<file path="src/rtl/lpc_cycle_stream_pkg.sv">
`default_nettype none
// ============================================================================
// lpc_cycle_stream_pkg : record layout, serializer states, byte-select helper
// Revision: 1.0
// ============================================================================
package lpc_cycle_stream_pkg;

  localparam int REC_BYTES = 4;
  localparam logic [1:0] REC_LAST_IDX = 2'(REC_BYTES - 1);

  localparam logic [0:0] ST_IDLE = 1'b0;
  localparam logic [0:0] ST_SEND = 1'b1;

  typedef struct packed {
    logic [15:0] addr;
    logic [7:0]  data;
    logic [7:0]  typ;
  } lpc_rec_t;

  // Records are emitted big-endian: index 0 is bits [31:24].
  function automatic logic [7:0] rec_byte(input lpc_rec_t rec, input logic [1:0] idx);
    logic [31:0] w;
    w = rec;
    case (idx)
      2'd0:    rec_byte = w[31:24];
      2'd1:    rec_byte = w[23:16];
      2'd2:    rec_byte = w[15:8];
      default: rec_byte = w[7:0];
    endcase
  endfunction

endpackage
`default_nettype wire

</file>
<file path="src/rtl/lpc_cycle_stream_if.sv">
`default_nettype none
// ============================================================================
// lpc_cycle_stream_if : byte stream valid/ready handshake toward the host bridge
// Revision: 1.0
// ============================================================================
interface lpc_cycle_stream_if;
  logic [7:0] tdata;
  logic       tvalid;
  logic       tready;
  logic       tlast;

  modport master (output tdata, output tvalid, output tlast, input tready);
  modport slave  (input tdata, input tvalid, input tlast, output tready);
endinterface
`default_nettype wire

</file>
<file path="src/rtl/lpc_cycle_stream_sync_fifo.sv">
`default_nettype none
// ============================================================================
// lpc_sync_fifo : single-clock FIFO, extra pointer MSB distinguishes full/empty
// Revision: 1.0
// ============================================================================
module lpc_sync_fifo #(
  parameter int WIDTH      = 32,
  parameter int DEPTH_LOG2 = 4
) (
  input  wire logic                  clk_i,
  input  wire logic                  nrst_i,
  input  wire logic                  push_i,
  input  wire logic                  pop_i,
  input  wire logic [WIDTH-1:0]      wdata_i,
  output logic      [WIDTH-1:0]      rdata_o,
  output logic                       full_o,
  output logic                       empty_o,
  output logic      [DEPTH_LOG2:0]   level_o
);

  localparam int DEPTH = 1 << DEPTH_LOG2;

  logic [WIDTH-1:0]    mem_q [DEPTH];
  logic [DEPTH_LOG2:0] wr_ptr_q, wr_ptr_d;
  logic [DEPTH_LOG2:0] rd_ptr_q, rd_ptr_d;
  logic                do_push, do_pop;

  always_comb begin
    empty_o = (wr_ptr_q == rd_ptr_q);
    full_o  = (wr_ptr_q[DEPTH_LOG2] != rd_ptr_q[DEPTH_LOG2]) &&
              (wr_ptr_q[DEPTH_LOG2-1:0] == rd_ptr_q[DEPTH_LOG2-1:0]);
    level_o = wr_ptr_q - rd_ptr_q;
    do_pop  = pop_i & ~empty_o;
    // A pop in the same cycle frees the slot being written, so full does not block.
    do_push = push_i & (~full_o | do_pop);
    wr_ptr_d = wr_ptr_q + {{DEPTH_LOG2{1'b0}}, do_push};
    rd_ptr_d = rd_ptr_q + {{DEPTH_LOG2{1'b0}}, do_pop};
    rdata_o  = mem_q[rd_ptr_q[DEPTH_LOG2-1:0]];
  end

  always_ff @(posedge clk_i or negedge nrst_i) begin
    if (!nrst_i) begin
      wr_ptr_q <= '0;
      rd_ptr_q <= '0;
    end else begin
      wr_ptr_q <= wr_ptr_d;
      rd_ptr_q <= rd_ptr_d;
    end
  end

  always_ff @(posedge clk_i) begin
    if (do_push) mem_q[wr_ptr_q[DEPTH_LOG2-1:0]] <= wdata_i;
  end

endmodule
`default_nettype wire

</file>
<file path="src/rtl/lpc_cycle_stream.sv">
`default_nettype none
// ============================================================================
// lpc_cycle_stream : buffers LPC cycle records and drains them as a byte stream
// Revision: 1.0
// ============================================================================
module lpc_cycle_stream
  import lpc_cycle_stream_pkg::*;
#(
  parameter int DEPTH_LOG2 = 4,
  parameter int CNT_W      = 16
) (
  input  wire logic                clk_i,
  input  wire logic                nrst_i,
  input  wire logic [31:0]         tdata_i,
  input  wire logic                ready_i,
  lpc_cycle_stream_if.master       m_axis,
  output logic      [DEPTH_LOG2:0] fifo_level_o,
  output logic                     overflow_o,
  output logic      [CNT_W-1:0]    ovf_cnt_o,
  input  wire logic                clr_ovf_i
);

  logic             ready_q;
  logic             push, pop, full, empty, accept, load, drop;
  logic [31:0]      rdata;
  logic [0:0]       state_q, state_d;
  lpc_rec_t         word_q, word_d;
  logic [1:0]       idx_q, idx_d;
  logic [7:0]       tdata_q, tdata_d;
  logic             tvalid_q, tvalid_d;
  logic             tlast_q, tlast_d;
  logic             ovf_q, ovf_d;
  logic [CNT_W-1:0] cnt_q, cnt_d;

  lpc_sync_fifo #(.WIDTH(32), .DEPTH_LOG2(DEPTH_LOG2)) u_fifo (
    .clk_i   (clk_i),
    .nrst_i  (nrst_i),
    .push_i  (push),
    .pop_i   (pop),
    .wdata_i (tdata_i),
    .rdata_o (rdata),
    .full_o  (full),
    .empty_o (empty),
    .level_o (fifo_level_o)
  );

  always_comb begin
    push     = ready_i & ~ready_q;
    accept   = tvalid_q & m_axis.tready;
    load     = 1'b0;
    state_d  = state_q;
    word_d   = word_q;
    idx_d    = idx_q;
    tdata_d  = tdata_q;
    tvalid_d = tvalid_q;
    tlast_d  = tlast_q;
    if (state_q == ST_IDLE) begin
      load = ~empty;
    end else if (accept) begin
      if (idx_q == REC_LAST_IDX) begin
        // Reload straight from the FIFO so consecutive records leave no gap.
        if (!empty) begin
          load = 1'b1;
        end else begin
          state_d  = ST_IDLE;
          tvalid_d = 1'b0;
          tlast_d  = 1'b0;
        end
      end else begin
        idx_d   = idx_q + 2'd1;
        tdata_d = rec_byte(word_q, idx_q + 2'd1);
        tlast_d = (idx_q + 2'd1 == REC_LAST_IDX);
      end
    end
    if (load) begin
      state_d  = ST_SEND;
      word_d   = rdata;
      idx_d    = 2'd0;
      tdata_d  = rdata[31:24];
      tvalid_d = 1'b1;
      tlast_d  = 1'b0;
    end
    pop = load;
  end

  always_comb begin
    drop  = push & full & ~pop;
    ovf_d = ovf_q;
    cnt_d = cnt_q;
    if (clr_ovf_i) begin
      ovf_d = drop;
      cnt_d = {{(CNT_W-1){1'b0}}, drop};
    end else if (drop) begin
      ovf_d = 1'b1;
      if (cnt_q != {CNT_W{1'b1}}) cnt_d = cnt_q + 1'b1;
    end
  end

  always_ff @(posedge clk_i or negedge nrst_i) begin
    if (!nrst_i) begin
      ready_q  <= 1'b0;
      state_q  <= ST_IDLE;
      word_q   <= '0;
      idx_q    <= 2'd0;
      tdata_q  <= 8'd0;
      tvalid_q <= 1'b0;
      tlast_q  <= 1'b0;
      ovf_q    <= 1'b0;
      cnt_q    <= '0;
    end else begin
      ready_q  <= ready_i;
      state_q  <= state_d;
      word_q   <= word_d;
      idx_q    <= idx_d;
      tdata_q  <= tdata_d;
      tvalid_q <= tvalid_d;
      tlast_q  <= tlast_d;
      ovf_q    <= ovf_d;
      cnt_q    <= cnt_d;
    end
  end

  assign m_axis.tdata  = tdata_q;
  assign m_axis.tvalid = tvalid_q;
  assign m_axis.tlast  = tlast_q;
  assign overflow_o    = ovf_q;
  assign ovf_cnt_o     = cnt_q;

endmodule
`default_nettype wire

</file>
<file path="src/flat_wrapper.sv">
// flat-port wrapper written by rule: the top's interface ports become plain ports
module lpc_cycle_stream_flat import lpc_cycle_stream_pkg::*;
#(
  parameter int DEPTH_LOG2 = 4,
  parameter int CNT_W      = 16
)
  (clk_i, nrst_i, tdata_i, ready_i, fifo_level_o, overflow_o, ovf_cnt_o, clr_ovf_i, m_axis_tdata, m_axis_tvalid, m_axis_tlast, m_axis_tready);
  lpc_cycle_stream_if m_axis_i ();
  input  wire logic clk_i;
  input  wire logic nrst_i;
  input  wire logic [31:0] tdata_i;
  input  wire logic ready_i;
  output logic      [DEPTH_LOG2:0] fifo_level_o;
  output logic overflow_o;
  output logic      [CNT_W-1:0] ovf_cnt_o;
  input  wire logic clr_ovf_i;
  output wire logic [$bits(m_axis_i.tdata)-1:0] m_axis_tdata;
  output wire logic [$bits(m_axis_i.tvalid)-1:0] m_axis_tvalid;
  output wire logic [$bits(m_axis_i.tlast)-1:0] m_axis_tlast;
  input wire logic [$bits(m_axis_i.tready)-1:0] m_axis_tready;
  assign m_axis_tdata = m_axis_i.tdata;
  assign m_axis_tvalid = m_axis_i.tvalid;
  assign m_axis_tlast = m_axis_i.tlast;
  assign m_axis_i.tready = m_axis_tready;
  lpc_cycle_stream #(.DEPTH_LOG2(DEPTH_LOG2), .CNT_W(CNT_W)) u_core (.clk_i(clk_i), .nrst_i(nrst_i), .tdata_i(tdata_i), .ready_i(ready_i), .m_axis(m_axis_i), .fifo_level_o(fifo_level_o), .overflow_o(overflow_o), .ovf_cnt_o(ovf_cnt_o), .clr_ovf_i(clr_ovf_i));
endmodule
</file>
<file path="config.mk">
export PLATFORM = asap7
export DESIGN_NAME = lpc_cycle_stream_flat
export DESIGN_NICKNAME = d
export VERILOG_FILES = /design/src/rtl/lpc_cycle_stream_pkg.sv /design/src/rtl/lpc_cycle_stream_if.sv /design/src/rtl/lpc_cycle_stream_sync_fifo.sv /design/src/rtl/lpc_cycle_stream.sv /design/src/flat_wrapper.sv
export SDC_FILE = /design/constraint.sdc
export NUM_CORES = 1
export LEC_CHECK = 0
export BUFFER_PORTS_ARGS = -buffer_cell BUFx2_ASAP7_75t_R
export CAP_MARGIN = 30
export CORE_ASPECT_RATIO = 1.2
export CORE_MARGIN = 2
export CORE_UTILIZATION = 45
export CORNER = BC
export DETAILED_ROUTE_END_ITERATION = 12
export GPL_TIMING_DRIVEN = 0
export SLEW_MARGIN = 20
export SYNTH_ARGS = -nofsm -noshare
export SYNTH_HDL_FRONTEND = slang
export SYNTH_SLANG_ARGS = --single-unit
export TNS_END_PERCENT = 30
</file>
<file path="constraint.sdc">
# times in ps, capacitances in fF
create_clock -name clk_i -period 280 [get_ports clk_i]
set_clock_uncertainty 15 [all_clocks]
set_input_delay 14 -clock clk_i [delete_from_list [all_inputs] [get_ports clk_i]]
set_output_delay 14 -clock clk_i [all_outputs]
set_load 2 [all_outputs]
</file>
==> out/metrics.yaml <==
die:
  die_height_um: 36.3
  dieArea_um2: 1120
  dieWidth_um: 30.9
  rows: 119
  core_um2: 862
  ios: 69
  initial_core_util: 0.454
placed_design:
  dp.cells: 3424
  dpl.hpwl_um: 8840
  numPortBuffers: 67
  routabilityCongestion: 0.615
synth:
  synth.avg_cell_area_um2: 0.131
  yosys_warnings: 1
  syn_area_um2: 391
  synth_ff_type: "DFFHQNx1"
  ys_seq_area_frac: 0.448
  synth_cells: 2990
  async_reset_ff_frac: 0.117
  netlist-cell-type-count: 41
  synth_seq_cells: 580
final_layout:
  layout.nets: 3537
  drive_gt1_frac: 0.382
  insertedDiodeCount: 0
  fin_cells: 3820
  area_growth_pct: 19.5
timing:
  setup_viol: 563
  relSlewSlack: 0.739
  fin_crit_sh: 1.14
  holdWs_ps: 2.78
  fmax_mhz: 3130
  setup_slack_ps: -39.5
  tightest_slew_ps: 83.5
  layout_min_cycle_time_ps: 320
  tns_ps: -12482
  rsz0062_at_grt: "true"
  drv_slew: 0
  hold_viol_final: 0
pwr:
  p_leak_nw: 303
  p_switching_mw: 6.27
  seqPwrFrac: 0.393
  p_int_mw: 11.5
  switching_share: 0.352
  clkPwrFrac: 0.139
  power_mw: 17.8
  comb_power_share: 0.468
  power_density_nw_per_um2: 38100
  ir_worst_vdd_uv: 13000
drt:
  routed_wirelength_um: 13500
  num_vias: 31100
  drc: 0
  drt_iter0_drc: 876
  drtPass1Iterations: 5
  ant_nets: 0
  routedWlPerCell_um: 3.52
  via_per_inst: 8.15
global_route:
  globalRouteOverflowTotal: 0
  grt_pass1_wl_um: 17800
  grt_max_degree: 26
  grtUsageTotal: 0.133
  grt_pass1_vias: 26500
setup_path:
  critPathTopFamily: "buffers and inverters"
  worst-path-buf-inv: 6
  crit_slowest_cell: "DFFASRHQNx1"
  cp_slowest_stage_delay_ps: 40
  critPathKind: "register to primary output"
  end_kind: "primary output"
  cp_cell_sequence: "BUFx3 -> INVx3 -> BUFx12f -> FAx1 -> BUFx3 -> FAx1 -> INVx1 -> BUFx3"
  worstPathMaxFanout: 10
  cp_common_cell: "BUFx3"
  startpoint_type: "register"
  worstPathRequired_ps: 251
  cp.arrival_ps: 291
cts:
  cts_buffers: 30
  clk_pin_slew_ps: 17
  clk_latency_ps: 86
  cts_tree: "done"
  htree_num_levels: 1
  cts-root-buf: "BUFx8"
  cts_max_path_buffers: 3
  clock-sinks: 580
run:
  maxCapViolations: 0
status:
  violations: "setup timing"
  status: "finished, violations left"
worst_hold_path:
  worst_hold_path_type: "input pin to register"
==> power by group through the flow <==
stage          clock network, mW  registers [mW]  logic, mW
2_1_floorplan                  0            6.91       6.32
3_3_place_gp                   0            7.00       7.56
3_5_place_dp                   0            7.01       7.61
4_1_cts                     2.46            6.91       7.92
5_1_grt                     2.55            7.06       8.51
6_report                    2.47            6.99       8.32
==> worst register-to-register path: stages, from the launching register on <==
cell and delay [ps]:
DFFASRHQNx1 44, BUFx6f 16, BUFx3 13, BUFx6f 12, XNOR2x1 18, INVx3 7
OR4x2 32, OA31x2 28, BUFx6f 23, AND4x2 19, BUFx6f 19, BUFx6f 17
BUFx12f 17, NOR2x1 13, AO21x1 12
==> stage by stage <==
stage | setup WS (ps) | area (um^2) | util
after floorplan | 18.5 | 394 | -
after global placement | -32.7 | 408 | 0.473
after detailed placement | -33.1 | 408 | 0.473
after CTS | -49.5 | 448 | 0.520
after global routing | -49.4 | 467 | 0.542
final | -39.5 | 467 | 0.542
==> sequential cells by signal, indices dropped and copies added, names as in the netlist <==
| register | count |
|---|---|
| u_core.idx_q | 2 |
| u_core.m_axis.tdata | 8 |
| u_core.ready_q | 1 |
| u_core.u_fifo.wr_ptr_q | 5 |
| u_core.word_q | 27 |
| u_core.ovf_cnt_o | 16 |
| u_core.m_axis.tvalid | 1 |
| u_core.state_q | 1 |
| u_core.u_fifo.rd_ptr_q | 5 |
| u_core.u_fifo.mem_q | 512 |
| u_core.m_axis.tlast | 1 |
| u_core.overflow_o | 1 |
==> synthesized netlist by cell type, types with 12 or more instances <==
master | n | area (um^2)
OR3x1 | 12 | 1.05
NAND2x1 | 230 | 20.1
BUFx3 | 34 | 2.97
OA21x2 | 76 | 7.76
AO22x1 | 14 | 1.84
BUFx6f | 46 | 6.71
OA33x2 | 48 | 7.00
BUFx2 | 174 | 12.7
AO21x2 | 68 | 6.94
AND2x2 | 72 | 6.30
OA211x2 | 218 | 25.4
AND3x1 | 19 | 1.66
DFFHQNx1 | 512 | 149
NOR2x1 | 486 | 42.5
XNOR2x2 | 19 | 3.05
OR2x2 | 14 | 1.22
DFFASRHQNx1 | 68 | 25.8
AO21x1 | 530 | 46.4
INVx1 | 272 | 11.9
==> cell families (layout without fill, tap and decap cells) <==
group                    Yosys count  count (layout)  share of synthesized area
AO/OA/AOI/OAI                    982             982                      0.255
XOR/XNOR                          25              25                     0.0103
adder cells (fa/ha/maj)            4               4                    0.00171
buffers and inverters            532             997                     0.0893
flip-flops                       580             580                      0.448
other                              1              68                   0.000112
AND/OR/NAND/NOR                  866             866                      0.196
==> metal layers <==
metal	wire (um)	part of all wire	track usage
M2	4270	0.32	0.273
M7	45	0.0033	0.00336
M6	7	0.00052	0.000536
M3	6930	0.52	0.297
M4	1580	0.12	0.0337
M5	614	0.046	0.0365
==> layout by cell type, fill, tap and decap left out, drive strengths merged, types with 5 or more instances in the layout <==
cell type,synthesis,routed
AO21,598,598
OAI21,8,8
OA211,218,218
INV,273,283
OR2,14,14
DFFASRHQN,68,68
OR3,12,12
BUF,259,713
NAND2,230,230
AND4,11,11
OA21,76,76
AOI221,6,6
DFFHQN,512,512
AND3,19,19
XNOR2,20,20
AND2,72,72
AOI22,5,5
XOR2,5,5
TIEHI,1,68
AO22,14,14
NOR2,486,486
OR4,8,8
OA33,48,48
==> path summary, 6_finish.rpt <==
kind / startpoint / to / slack [ps] / cells after the start
max: u_core.u_fifo.rd_ptr_q[1] / fifo_level_o[2] / -40 / 8
min: tdata_i[15] / u_core.u_fifo.mem_q[1][15] / 3 / 7
max reg2reg: u_core.u_fifo.rd_ptr_q[0] / u_core.u_fifo.mem_q[8][28] / -39 / 14
min reg2reg: u_core.u_fifo.mem_q[3][24] / u_core.u_fifo.mem_q[3][24] / 30 / 2
max in group asynchronous: nrst_i / u_core.ovf_cnt_o[4] / 173 / 11
min in group asynchronous: nrst_i / u_core.ready_q / 16 / 10
==> layout make-up <==
cell class	count	area (um^2)
tap	298	8.69
timing repair buffer	412	37.7
multi-input combinational	1877	186
clock inverter	11	1.17
clock buffer	45	12.5
buffer	256	31.0
fill	4515	395
tie	68	2.97
inverter	273	12.1
sequential	580	175
==> what timing repair did <==
item / 4_1_cts / 5_1_grt
hold buffers: 230 / 0
hold endpoints to repair: 616 / 0
gates resized for setup: 170 / 238
setup buffers: 17 / 59
pin swaps: 8 / 7
cloned: 12 / 28
endpoints found under the setup margin: 541 / 544
No activity file was read; power rests on OpenSTA's default activity.
